[src/rtl/lsu_pkg.sv]
// -----------------------------------------------------------------------------
// lsu_pkg
// Shared definitions for the load/store unit: RV32I funct3 encodings for
// loads/stores, the FSM state type and a legality helper for funct3.
// -----------------------------------------------------------------------------
package lsu_pkg;

    // RV32I load/store width encodings (funct3)
    localparam logic [2:0] F3_B  = 3'b000;
    localparam logic [2:0] F3_H  = 3'b001;
    localparam logic [2:0] F3_W  = 3'b010;
    localparam logic [2:0] F3_BU = 3'b100;
    localparam logic [2:0] F3_HU = 3'b101;

    localparam int unsigned LSU_MEM_BYTES_DEFAULT = 1024;

    typedef enum logic [2:0] {
        IDLE,
        LOAD,
        RMW_RD,
        WRITE,
        RESP
    } lsu_state_t;

    // Unsigned variants exist only for loads; 011/110/111 are never legal.
    function automatic logic f3_illegal(input logic is_store, input logic [2:0] funct3);
        case (funct3)
            F3_B, F3_H, F3_W: return 1'b0;
            F3_BU, F3_HU:     return is_store;
            default:          return 1'b1;
        endcase
    endfunction

endpackage

[src/rtl/lsu_if.sv]
// -----------------------------------------------------------------------------
// lsu_req_if : request/response handshake between execute stage and LSU.
//   master = execute stage (drives req_*), slave = load_store_unit.
//   req_valid/req_ready handshake, req_we, req_funct3, req_addr, req_wdata;
//   resp_valid (one-cycle pulse), resp_rdata, resp_err.
// lsu_mem_if : byte-addressed data memory port.
//   master = load_store_unit, slave = memory.
//   mem_write/mem_read strobes, mem_addr, mem_wdata; mem_rdata returns
//   {m[a+3], m[a+2], m[a+1], m[a]} combinationally.
// -----------------------------------------------------------------------------
interface lsu_req_if;
    logic        req_valid;
    logic        req_ready;
    logic        req_we;
    logic [2:0]  req_funct3;
    logic [31:0] req_addr;
    logic [31:0] req_wdata;
    logic        resp_valid;
    logic [31:0] resp_rdata;
    logic        resp_err;

    modport master (
        output req_valid, req_we, req_funct3, req_addr, req_wdata,
        input  req_ready, resp_valid, resp_rdata, resp_err
    );

    modport slave (
        input  req_valid, req_we, req_funct3, req_addr, req_wdata,
        output req_ready, resp_valid, resp_rdata, resp_err
    );
endinterface

interface lsu_mem_if;
    logic        mem_write;
    logic        mem_read;
    logic [31:0] mem_addr;
    logic [31:0] mem_wdata;
    logic [31:0] mem_rdata;

    modport master (
        output mem_write, mem_read, mem_addr, mem_wdata,
        input  mem_rdata
    );

    modport slave (
        input  mem_write, mem_read, mem_addr, mem_wdata,
        output mem_rdata
    );
endinterface

[src/rtl/lsu_load_align.sv]
// -----------------------------------------------------------------------------
// lsu_load_align
// Combinational load extender: selects the low byte/halfword/word of the
// memory word and sign- or zero-extends it according to funct3.
//   funct3_i : load funct3 (B, H, W, BU, HU)
//   word_i   : raw memory word, byte 0 in [7:0]
//   data_o   : extended 32-bit load result (0 for non-load encodings)
// -----------------------------------------------------------------------------
module lsu_load_align
    import lsu_pkg::*;
(
    input  logic [2:0]  funct3_i,
    input  logic [31:0] word_i,
    output logic [31:0] data_o
);

    always_comb begin
        // NOTE: assign a default before the case so no path leaves data_o
        // unassigned; otherwise synthesis infers a latch.
        data_o = '0;
        case (funct3_i)
            F3_B:    data_o = {{24{word_i[7]}}, word_i[7:0]};
            F3_H:    data_o = {{16{word_i[15]}}, word_i[15:0]};
            F3_W:    data_o = word_i;
            F3_BU:   data_o = {24'h0, word_i[7:0]};
            F3_HU:   data_o = {16'h0, word_i[15:0]};
            default: data_o = '0;
        endcase
    end

endmodule

[src/rtl/load_store_unit.sv]
// -----------------------------------------------------------------------------
// load_store_unit
// Core-side initiator for a byte-addressed data memory. Accepts one RV32I
// load/store at a time, performs sub-word stores by read-modify-write (the
// memory always writes 4 bytes) and returns a one-cycle response pulse.
//   clk  : clock, all state updates on the rising edge
//   rst  : synchronous active-high reset; also blocks memory strobes at once
//   req  : lsu_req_if.slave  - request handshake and response
//   mem  : lsu_mem_if.master - memory port
// Latency from accept in cycle n to resp_valid: error n+1, load/SW n+2,
// SB/SH n+3.
// -----------------------------------------------------------------------------
module load_store_unit
    import lsu_pkg::*;
#(
    parameter int unsigned MEM_BYTES = LSU_MEM_BYTES_DEFAULT
) (
    input  logic      clk,
    input  logic      rst,
    lsu_req_if.slave  req,
    lsu_mem_if.master mem
);

    // Highest legal word start address; 32-bit unsigned compare, no wrap.
    localparam logic [31:0] LAST_ADDR = 32'(MEM_BYTES - 4);

    lsu_state_t  state_q;
    logic        we_q;
    logic [2:0]  funct3_q;
    logic [31:0] addr_q;
    logic [31:0] wdata_q;
    logic [31:0] merge_q;

    logic        req_ready_q;
    logic        resp_valid_q;
    logic        resp_err_q;
    logic [31:0] resp_rdata_q;

    logic        accept;
    logic        req_err;
    logic [31:0] load_ext;

    logic        mem_write_d;
    logic        mem_read_d;
    logic [31:0] mem_addr_d;
    logic [31:0] mem_wdata_d;

    assign accept  = req.req_valid & req_ready_q;
    assign req_err = (req.req_addr > LAST_ADDR) | f3_illegal(req.req_we, req.req_funct3);

    lsu_load_align u_load_align (
        .funct3_i (funct3_q),
        .word_i   (mem.mem_rdata),
        .data_o   (load_ext)
    );

    // Single FSM block; all response outputs are registered here.
    always_ff @(posedge clk) begin
        // NOTE: sequential state uses non-blocking assignments so every
        // register samples pre-edge values regardless of statement order.
        if (rst) begin
            state_q      <= IDLE;
            we_q         <= 1'b0;
            funct3_q     <= '0;
            addr_q       <= '0;
            wdata_q      <= '0;
            merge_q      <= '0;
            req_ready_q  <= 1'b1;
            resp_valid_q <= 1'b0;
            resp_err_q   <= 1'b0;
            resp_rdata_q <= '0;
        end else begin
            case (state_q)
                IDLE: begin
                    if (accept) begin
                        we_q        <= req.req_we;
                        funct3_q    <= req.req_funct3;
                        addr_q      <= req.req_addr;
                        wdata_q     <= req.req_wdata;
                        req_ready_q <= 1'b0;
                        if (req_err) begin
                            // Errors skip the memory entirely.
                            state_q      <= RESP;
                            resp_valid_q <= 1'b1;
                            resp_err_q   <= 1'b1;
                            resp_rdata_q <= '0;
                        end else if (!req.req_we) begin
                            state_q <= LOAD;
                        end else if (req.req_funct3 == F3_W) begin
                            state_q <= WRITE;
                        end else begin
                            state_q <= RMW_RD;
                        end
                    end
                end
                LOAD: begin
                    state_q      <= RESP;
                    resp_valid_q <= 1'b1;
                    resp_err_q   <= 1'b0;
                    resp_rdata_q <= we_q ? '0 : load_ext;
                end
                RMW_RD: begin
                    // Keep the untouched upper bytes of the current word.
                    merge_q <= (funct3_q == F3_B) ? {mem.mem_rdata[31:8],  wdata_q[7:0]}
                                                  : {mem.mem_rdata[31:16], wdata_q[15:0]};
                    state_q <= WRITE;
                end
                WRITE: begin
                    state_q      <= RESP;
                    resp_valid_q <= 1'b1;
                    resp_err_q   <= 1'b0;
                    resp_rdata_q <= '0;
                end
                RESP: begin
                    state_q      <= IDLE;
                    req_ready_q  <= 1'b1;
                    resp_valid_q <= 1'b0;
                    resp_err_q   <= 1'b0;
                    resp_rdata_q <= '0;
                end
                default: begin
                    state_q      <= IDLE;
                    req_ready_q  <= 1'b1;
                    resp_valid_q <= 1'b0;
                    resp_err_q   <= 1'b0;
                    resp_rdata_q <= '0;
                end
            endcase
        end
    end

    // Memory strobes decode the current state and are forced low while rst
    // is high, so a reset arriving mid-operation can never issue a write.
    always_comb begin
        mem_write_d = 1'b0;
        mem_read_d  = 1'b0;
        mem_addr_d  = '0;
        mem_wdata_d = '0;
        if (!rst) begin
            case (state_q)
                LOAD, RMW_RD: begin
                    mem_read_d = 1'b1;
                    mem_addr_d = addr_q;
                end
                WRITE: begin
                    mem_write_d = 1'b1;
                    mem_addr_d  = addr_q;
                    mem_wdata_d = (funct3_q == F3_W) ? wdata_q : merge_q;
                end
                default: ;
            endcase
        end
    end

    assign req.req_ready  = req_ready_q;
    assign req.resp_valid = resp_valid_q;
    assign req.resp_err   = resp_err_q;
    assign req.resp_rdata = resp_rdata_q;

    assign mem.mem_write  = mem_write_d;
    assign mem.mem_read   = mem_read_d;
    assign mem.mem_addr   = mem_addr_d;
    assign mem.mem_wdata  = mem_wdata_d;

endmodule

[src/flat_wrapper.sv]
// flat-port wrapper written by rule: the top's interface ports become plain ports
module load_store_unit_flat import lsu_pkg::*;
#(
    parameter int unsigned MEM_BYTES = LSU_MEM_BYTES_DEFAULT
)
  (clk, rst, req_req_valid, req_req_we, req_req_funct3, req_req_addr, req_req_wdata, req_req_ready, req_resp_valid, req_resp_rdata, req_resp_err, mem_mem_write, mem_mem_read, mem_mem_addr, mem_mem_wdata, mem_mem_rdata);
  lsu_req_if req_i ();
  lsu_mem_if mem_i ();
  input  logic clk;
  input  logic rst;
  input wire logic [$bits(req_i.req_valid)-1:0] req_req_valid;
  input wire logic [$bits(req_i.req_we)-1:0] req_req_we;
  input wire logic [$bits(req_i.req_funct3)-1:0] req_req_funct3;
  input wire logic [$bits(req_i.req_addr)-1:0] req_req_addr;
  input wire logic [$bits(req_i.req_wdata)-1:0] req_req_wdata;
  output wire logic [$bits(req_i.req_ready)-1:0] req_req_ready;
  output wire logic [$bits(req_i.resp_valid)-1:0] req_resp_valid;
  output wire logic [$bits(req_i.resp_rdata)-1:0] req_resp_rdata;
  output wire logic [$bits(req_i.resp_err)-1:0] req_resp_err;
  output wire logic [$bits(mem_i.mem_write)-1:0] mem_mem_write;
  output wire logic [$bits(mem_i.mem_read)-1:0] mem_mem_read;
  output wire logic [$bits(mem_i.mem_addr)-1:0] mem_mem_addr;
  output wire logic [$bits(mem_i.mem_wdata)-1:0] mem_mem_wdata;
  input wire logic [$bits(mem_i.mem_rdata)-1:0] mem_mem_rdata;
  assign req_i.req_valid = req_req_valid;
  assign req_i.req_we = req_req_we;
  assign req_i.req_funct3 = req_req_funct3;
  assign req_i.req_addr = req_req_addr;
  assign req_i.req_wdata = req_req_wdata;
  assign req_req_ready = req_i.req_ready;
  assign req_resp_valid = req_i.resp_valid;
  assign req_resp_rdata = req_i.resp_rdata;
  assign req_resp_err = req_i.resp_err;
  assign mem_mem_write = mem_i.mem_write;
  assign mem_mem_read = mem_i.mem_read;
  assign mem_mem_addr = mem_i.mem_addr;
  assign mem_mem_wdata = mem_i.mem_wdata;
  assign mem_i.mem_rdata = mem_mem_rdata;
  load_store_unit #(.MEM_BYTES(MEM_BYTES)) u_core (.clk(clk), .rst(rst), .req(req_i), .mem(mem_i));
endmodule
[config.mk]
export PLATFORM = asap7
export DESIGN_NAME = load_store_unit_flat
export DESIGN_NICKNAME = d
export VERILOG_FILES = /design/src/rtl/lsu_pkg.sv /design/src/rtl/lsu_if.sv /design/src/rtl/lsu_load_align.sv /design/src/rtl/load_store_unit.sv /design/src/flat_wrapper.sv
export SDC_FILE = /design/constraint.sdc
export NUM_CORES = 1
export LEC_CHECK = 0
export BUFFER_PORTS_ARGS = -buffer_cell BUFx3_ASAP7_75t_R
export CAP_MARGIN = 10
export CORE_UTILIZATION = 41
export CORNER = TC
export CTS_BUF_LIST = BUFx4_ASAP7_75t_R BUFx8_ASAP7_75t_R
export DETAILED_ROUTE_END_ITERATION = 12
export GPL_TIMING_DRIVEN = 0
export PLACE_DENSITY = 0.68
export SLEW_MARGIN = 20
export SYNTH_ARGS = -nofsm -noshare
export SYNTH_HDL_FRONTEND = slang
export SYNTH_SLANG_ARGS = --single-unit
[constraint.sdc]
# times in ps, capacitances in fF
create_clock -name clk -period 785 [get_ports clk]
set_input_delay 39.25 -clock clk [delete_from_list [all_inputs] [get_ports clk]]
set_output_delay 39.25 -clock clk [all_outputs]
set_load 2 [all_outputs]
==> results of run 1 <==
## worst max path at each step
stage | startpoint | end | slack [ps]
final | u_core.funct3_q[1] | mem_mem_wdata[22] | 366
after global routing | u_core.funct3_q[1] | mem_mem_wdata[22] | 345
after CTS | u_core.funct3_q[1] | mem_mem_wdata[22] | 362
after detailed placement | u_core.funct3_q[1] | mem_mem_wdata[22] | 449
after global placement | u_core.funct3_q[1] | mem_mem_wdata[22] | 448
after floorplan | u_core.funct3_q[1] | mem_mem_wdata[10] | 498
## worst reg2reg max path, delay by kind of cell, from the launching register on
family                 cells  stage delay, ps
flip-flops                 1              69
buffers and inverters      2              59
AO/OA/AOI/OAI              1              36
AND/OR/NAND/NOR            3             125
## cell families (layout without fill, tap and decap cells)
group,after synthesis,in the layout,synth area share
xor gates and xnor gates,1,1,0.00174
DFF,138,138,0.437
AOI/OAI and AO/OA,220,220,0.280
buffers and inverters,138,463,0.0915
and+or+nand+nor,198,198,0.190
## layout by cell type, fill, tap and decap left out
cell type,Yosys,final
BUFx3,7,210
BUFx2,47,138
DFFHQNx1,138,138
OA211x2,133,133
NAND2x1,117,117
INVx1,75,75
NOR2x1,36,36
AO32x2,29,29
AO21x1,28,28
BUFx8,0,19
OR2x2,17,17
AO32x1,12,12
AND3x1,10,10
AOI211x1,9,9
OA21x2,6,6
OR4x1,6,6
AND2x2,5,5
INVx3,0,5
OR3x1,4,4
BUFx6f,4,4
BUFx4f,4,4
INVx2,1,3
AND4x1,3,3
INVx4,0,2
INVx5,0,2
XOR2x2,1,1
AO211x2,1,1
AO21x2,1,1
AOI21x1,1,1
BUFx4,0,1
## final cells by class
type | instances | share of cell area
Multi-Input combinational cell | 419 | 0.350
Sequential cell | 138 | 0.325
Timing Repair Buffer | 294 | 0.197
Buffer | 62 | 0.0410
Clock buffer | 20 | 0.0276
Inverter | 76 | 0.0269
Tap cell | 110 | 0.0259
Clock inverter | 11 | 0.00694
## power groups by stage
stage,registers [mW],clock network (mW),logic (mW)
final,0.234,0.171,0.0876
after global routing,0.235,0.179,0.0921
after CTS,0.234,0.172,0.0870
after detailed placement,0.241,0,0.0794
after global placement,0.241,0,0.0793
after floorplan,0.240,0,0.0571
## synth_stat cells, types with 3 or more instances
master    number  area, um^2
OR4x1          6       0.612
NOR2x1        36        3.15
BUFx2         47        3.43
BUFx6f         4       0.583
DFFHQNx1     138        40.2
AND4x1         3       0.306
NAND2x1      117        10.2
AOI211x1       9        1.57
BUFx3          7       0.612
OA21x2         6       0.612
AND3x1        10       0.875
OR2x2         17        1.49
BUFx4f         4       0.467
OA211x2      133        15.5
AO21x1        28        2.45
AND2x2         5       0.437
OR3x1          4       0.350
AO32x2        29        3.81
AO32x1        12        1.40
INVx1         75        3.28
## sequential cells by signal, summed over array words and instances, names as in the netlist
register,cells
u_core.addr_q,32
u_core.funct3_q,3
u_core.merge_q,32
u_core.req.req_ready,1
u_core.req.resp_err,1
u_core.req.resp_rdata,32
u_core.req.resp_valid,1
u_core.state_q,3
u_core.wdata_q,32
u_core.we_q,1
## layer usage
metal / GRT usage / vias to the layer above
M6: 0 / 0
M3: 0.193 / 491
M7: 0 / -
M4: 0.0492 / 122
M5: 0.0333 / 0
M1: - / 3060
M2: 0.232 / 4135
## timing repair
| action | CTS | global route |
|---|---|---|
| hold buffers | 85 | 6 |
| resized for setup | 0 | 0 |
| hold endpoints to repair | 78 | 6 |
==> results.ini, run 1 <==
[setup_path]
cp_data_arrival_time_ps=380
cp_num_cells=7
r2r_setup_slack_ps=484
r2r-end=u_core.req.resp_rdata[6]
worst-path-buf-inv=4
end_kind=output port
regToRegStartpoint=u_core.state_q[0]
crit_path_cell_trace=INVx1 -> AND3x1 -> BUFx2 -> BUFx2 -> NAND2x1 -> OA211x2 -> BUFx3
critPathSlowestCell=DFFHQNx1
slowest_delay_ps=73
cp_max_fo=10
critPathLaunchType=flip-flop
cp_common_cell=BUFx2
reg2reg_depth=6
cp.required_ps=746
path_class=reg2out
critical_path.top_delay_family=buffers and inverters

[pwr]
irDropWorstVdd_v=0.00156
p_leak_nw=124
power.internal_uw=360
power_density_nw_per_um2=3970
netSwitchingPower_uw=133
power.combinational.fraction=0.178
sequentialPowerShare=0.475
power.total_uw=493
netSwitchingFraction=0.270
clockPowerShare=0.347

[final_layout]
register_area_um2=40.2
stdcell_area_um2=124
fill_cells=1202
multi_input_area_um2=43.4
final_util=0.558
area_growth_pct=34.6
layout-drive-gt1-share=0.570
diodes=0
final_cells=1130
num-nets-final=1111

[floorplan]
rows=55
placeableCoreArea_um2=222
die_x_um=17.0
die_area_um2=289
initial_utilization=0.415
die_y_um=17.0
io-pin-count=204

[placed_design]
gp_congestion=0.561
io_buffers=203
placed_area_um2=113
hpwl_mm=1.83
detailedPlace.worstSlack_ps=449
dp.cells=1008

[clock_tree]
root_buffer=BUFx4
cts_tree=built
cts_setup_buffers=0
path_clk_slew_ps=17
clock-sinks=138
clock_latency_ps=79
cts_made_buffers=17
h-tree-depth=4
cts_buffer_depth=2

[sta]
hold_violations=0
min_period_ps=419
hold_ws_ps=3.77
rsz0062_at_grt=no
worst_slew_pin_slew_ps=63.4
fmax_mhz=2380
slew_headroom=0.802
fin_ws_ps=366
setup_tns_ps=0
finalSetupViolations=0
slew_violations=0
min_period_over_period=0.534
fin_skew_ps=5.30

[logic_synthesis]
postSynthAreaPerCell_um2=0.132
synth_area_um2=92.1
ys_warn_count=1
ys_seq_elements=138
yosysSeqAreaShare=0.437
syn_nets=798
synth_flop_cell=DFFHQNx1
synth_cell_type_count=25
async_reset_ff_frac=0
syn_inst=695

[grt]
first_global_vias=7336
grt_use_total=0.103
grt_max_degree=17
grt.overflow.total=0
grt_pass1_wl_mm=3.73

[hold_path]
hold_path.startpoint=mem_mem_rdata[9]
hold_path.class=in2reg
hold_end=u_core.req.resp_rdata[9]
whs_path_depth=3

[drt]
drt_wl_total_mm=2.45
wl_m4_um=267
routed.top_layer=M5
via_per_inst=6.91
wl_m2_um=960
drc=0
m3_length_mm=1.10
dr_total_vias=7808
drtIter0Drc=224
ant_nets=0
first_pass_iters=4
wl_per_cell_um=2.16

[status]
outcome=finished clean

[run]
cap_violations=0

Note: power is estimated with default switching activity, not from simulation.
==> inputs of run 2 (changes only) <==
==> constraint.sdc (replaced) <==
# times in ps, capacitances in fF
create_clock -name clk -period 430 [get_ports clk]
set_input_delay 21.5 -clock clk [delete_from_list [all_inputs] [get_ports clk]]
set_output_delay 21.5 -clock clk [all_outputs]
set_load 2 [all_outputs]
==> run 2 against run 1 <==
  * Worst setup slack lost 340 ps
  * Clock skew hardly changed
  * Clock-buffer cell count unchanged
  * Largest power group unchanged
  * Non-clock buffer count is 102 higher
  * Core utilization grew 3.3 points
  * Clock power grew 82%
  * Hold slack improved by 0.76 ps
  * Largest cell class unchanged
==> results.ini, run 2 (synthesis results as in run 1) <==
[sta]
rsz0062_at_grt=no
fin_skew_ps=5.27
setup_tns_ps=0
min_period_ps=404
finalSetupViolations=0
hold_violations=0
min_period_over_period=0.940
worst_slew_pin_slew_ps=63.6
fmax_mhz=2470
slew_headroom=0.801
slew_violations=0

[pwr]
p_leak_nw=132
irDropWorstVdd_v=0.00322
power.total_uw=914
power_density_nw_per_um2=6950

[grt]
grt.overflow.total=0
grt_use_total=0.107
grt_pass1_wl_mm=3.90
grt_max_degree=17
first_global_vias=7889

[setup_path]
path_class=reg2out
cp.required_ps=409
reg2reg_depth=7
cp_max_fo=10
cp_data_arrival_time_ps=383
end_kind=output port
critPathLaunchType=flip-flop

[floorplan]
placeableCoreArea_um2=222
initial_utilization=0.415
io-pin-count=204
die_y_um=17.0
die_area_um2=289
rows=55
die_x_um=17.0

[hold_path]
whs_path_depth=4
hold_path.class=in2reg

[clock_tree]
clock_latency_ps=79
cts_tree=built
cts_setup_buffers=0
cts_buffer_depth=2
h-tree-depth=4
root_buffer=BUFx4
cts_hold_buf=188
cts_made_buffers=17
path_clk_slew_ps=17
cts_resized=0
clock-sinks=138

[drt]
wl_per_cell_um=2.04
ant_nets=0
drtIter0Drc=192
drc=0
drt_wl_total_mm=2.52
via_per_inst=6.73
dr_total_vias=8291
first_pass_iters=5

[final_layout]
most-common-layout-cells=BUFx2, BUFx3, DFFHQNx1
layout-drive-gt1-share=0.609
fill_cells=1198
layout_commonest_cell=BUFx2
diodes=0
num-nets-final=1213
final_util=0.592
area_growth_pct=42.7

[status]
outcome=finished clean

[placed_design]
gp_congestion=0.561
io_buffers=203
hpwl_mm=1.83

[run]
cap_violations=0

-- run 2: layout make-up --
type                       instances  area [um^2]  share of cell area
inverter                          76         3.34              0.0254
clock inverter                    11        0.860             0.00655
multi-input combinational        419         43.4               0.330
tap                              110         3.21              0.0244
sequential                       138         40.2               0.306
timing repair buffer             396         31.8               0.242
buffer                            62         5.09              0.0387
clock buffer                      20         3.43              0.0261
-- run 2: power by group --
| group | switching, mW | leakage (nW) | internal (mW) |
|---|---|---|---|
| clock | 0.149 | 5.60 | 0.163 |
| sequential | 0.0195 | 30.7 | 0.408 |
| combinational | 0.0783 | 95.6 | 0.0962 |
| total | 0.247 | 132 | 0.667 |
-- run 2: final timing paths --
check	from	end	slack (ps)
worst max-delay path	u_core.funct3_q[1]	mem_mem_wdata[22]	26
worst min register to register	u_core.req.resp_valid	u_core.req.resp_valid	54
worst max register to register	u_core.state_q[0]	u_core.req.resp_rdata[7]	111
worst min-delay path	mem_mem_rdata[25]	u_core.req.resp_rdata[25]	5
-- run 2: worst max-delay path, cell delays in order, from the launching register on --
cell      delay (ps)
DFFHQNx1          72
INVx1             45
AND3x1            31
BUFx2             30
BUFx2             46
NAND2x1           17
OA211x2           39
BUFx3             21
-- run 2: per-layer routing --
metal / global-route usage / wire (um)
M2: 0.237 / 978
M3: 0.209 / 1180
M4: 0.0474 / 258
M5: 0.0278 / 100
M6: 0 / 0
M7: 0 / 0
-- run 2: stage by stage --
stage	setup WS (ps)	hold slack [ps]	instance area [um^2]	cells
finish	25.9	4.53	131	1232
global route	5.90	0.209	131	1232
CTS	24.7	0.930	131	1227
detailed placement	112	44.2	113	1008
global placement	110	44.2	113	1008
floorplan	161	28.5	92.1	695
==> inputs of run 3 (changes only) <==
--- a/config.mk
+++ b/config.mk
@@ -7,12 +7,13 @@
 export LEC_CHECK = 0
 export BUFFER_PORTS_ARGS = -buffer_cell BUFx3_ASAP7_75t_R
 export CAP_MARGIN = 10
-export CORE_UTILIZATION = 41
+export CORE_ASPECT_RATIO = 1.4
+export CORE_UTILIZATION = 55
 export CORNER = TC
 export CTS_BUF_LIST = BUFx4_ASAP7_75t_R BUFx8_ASAP7_75t_R
 export DETAILED_ROUTE_END_ITERATION = 12
 export GPL_TIMING_DRIVEN = 0
-export PLACE_DENSITY = 0.68
+export PLACE_DENSITY = 0.86
 export SLEW_MARGIN = 20
 export SYNTH_ARGS = -nofsm -noshare
 export SYNTH_HDL_FRONTEND = slang
==> run 3 against run 2 <==
  * Core utilization grew 21 points
  * Die area down 22%
  * Sequential power is essentially flat
  * Critical path depth unchanged
  * Critical path type unchanged
==> results.ini, run 3 (synthesis results as in run 1) <==
[status]
outcome=finished clean

[drt]
first_pass_iters=4
drt_wl_total_mm=2.66
wl_per_cell_um=2.14
dr_total_vias=8592
ant_nets=0
drtIter0Drc=167
drc=0
via_per_inst=6.91

[grt]
first_global_vias=8372
grt_pass1_wl_mm=4.10
grt_use_total=0.144
grt.overflow.total=0
grt_max_degree=17

[clock_tree]
clock-sinks=138
path_clk_slew_ps=18
cts_buffer_depth=2
clock_latency_ps=80
root_buffer=BUFx4
cts_setup_buffers=0
cts_tree=built
h-tree-depth=4
cts_made_buffers=17

[floorplan]
die_area_um2=224
die_x_um=12.9
placeableCoreArea_um2=165
initial_utilization=0.558
io-pin-count=204
die_y_um=17.3
rows=56

[sta]
finalSetupViolations=0
hold_violations=0
slew_violations=0
min_period_ps=400
slew_headroom=0.801
setup_tns_ps=0
fin_skew_ps=5.01
min_period_over_period=0.929
rsz0062_at_grt=no
fmax_mhz=2500
worst_slew_pin_slew_ps=63.8

[hold_path]
whs_path_depth=4
hold_end=u_core.req.resp_rdata[20]
hold_path.class=in2reg
hold_path.startpoint=mem_mem_rdata[20]

[pwr]
power.internal_uw=658
power.combinational.fraction=0.194
netSwitchingFraction=0.285
clockPowerShare=0.341
netSwitchingPower_uw=262
irDropWorstVdd_v=0.00571
sequentialPowerShare=0.465
p_leak_nw=132
power_density_nw_per_um2=6950

[setup_path]
regToRegStartpoint=u_core.state_q[0]
critPathLaunchType=flip-flop
path_class=reg2out
r2r_setup_slack_ps=112
r2r-end=u_core.req.resp_rdata[5]
reg2reg_depth=7
cp.required_ps=409
cp_data_arrival_time_ps=378
cp_max_fo=10
end_kind=output port

[placed_design]
placed_area_um2=113
dp.cells=1010
io_buffers=203
hpwl_mm=1.78
gp_congestion=0.573

[final_layout]
num-nets-final=1222
final_cells=1244
area_growth_pct=43.7
layout-drive-gt1-share=0.612
most-common-layout-cells=BUFx2, BUFx3, DFFHQNx1
layout_commonest_cell=BUFx2
stdcell_area_um2=132
diodes=0

[run]
cap_violations=0

run 3: changes by cell type in the layout (fill, tap and decap cells not counted), moves of 2 or more:
cell,before,now
BUFx4,1,3
BUFx2,240,249
BUFx8,19,16
INVx5,2,4
INVx3,5,2
run 3: through the flow:
stage                     power, mW   util  setup slack, ps  hold WS, ps
final                         0.919  0.802             30.3         3.61
after global routing          0.937  0.802             16.5        0.901
after CTS                     0.913  0.800             31.0      0.00440
after detailed placement      0.583  0.686              118         44.5
after global placement        0.583  0.686              118         44.2
after floorplan               0.542      -              161         28.5
run 3: worst max path at each step:
stage / end / cells past startpoint / from / slack (ps)
finish: mem_mem_wdata[10] / 7 / u_core.funct3_q[1] / 30
global route: mem_mem_wdata[11] / 7 / u_core.funct3_q[1] / 17
detailed placement: mem_mem_wdata[9] / 7 / u_core.funct3_q[1] / 118
CTS: mem_mem_wdata[9] / 7 / u_core.funct3_q[1] / 31
global placement: mem_mem_wdata[10] / 7 / u_core.funct3_q[1] / 118
floorplan: mem_mem_wdata[10] / 6 / u_core.funct3_q[1] / 161
run 3: worst max-delay path, cell delays in order, from the launching register on:
cell      delay [ps]
DFFHQNx1          72
INVx1             45
AND3x1            31
BUFx2             29
BUFx2             47
NAND2x1           13
OA211x2           39
BUFx3             22
run 3: area by class of cell:
cell class | instances | area [um^2]
clock buffers | 19 | 3.11
inverters | 76 | 3.34
flip-flops and latches | 138 | 40.2
well taps | 112 | 3.27
multi-input cells | 419 | 43.4
plain buffers | 62 | 5.09
repair buffers | 405 | 32.5
fillers | 696 | 32.6
clock inverters | 13 | 1.37
run 3: power groups by stage:
stage / Sequential [mW] / Combinational [mW] / Clock, mW
after floorplan: 0.438 / 0.104 / 0
after global placement: 0.440 / 0.143 / 0
after detailed placement: 0.440 / 0.144 / 0
after CTS: 0.427 / 0.174 / 0.312
after global routing: 0.428 / 0.185 / 0.324
final: 0.428 / 0.178 / 0.313
run 3: layer usage:
metal	wire length, um	vias up	GRT usage
M1	-	3283	-
M4	303	160	0.0580
M6	0	0	0
M2	807	4470	0.269
M5	138	0	0.0513
M7	0	-	0
M3	1410	679	0.319
run 3: repair_timing:
| item | 4_1_cts | 5_1_grt |
|---|---|---|
| endpoints found under the setup margin | 0 | 0 |
| gates resized for setup | 0 | 0 |
| endpoints found under the hold margin | 127 | 4 |
| hold buffers | 198 | 4 |
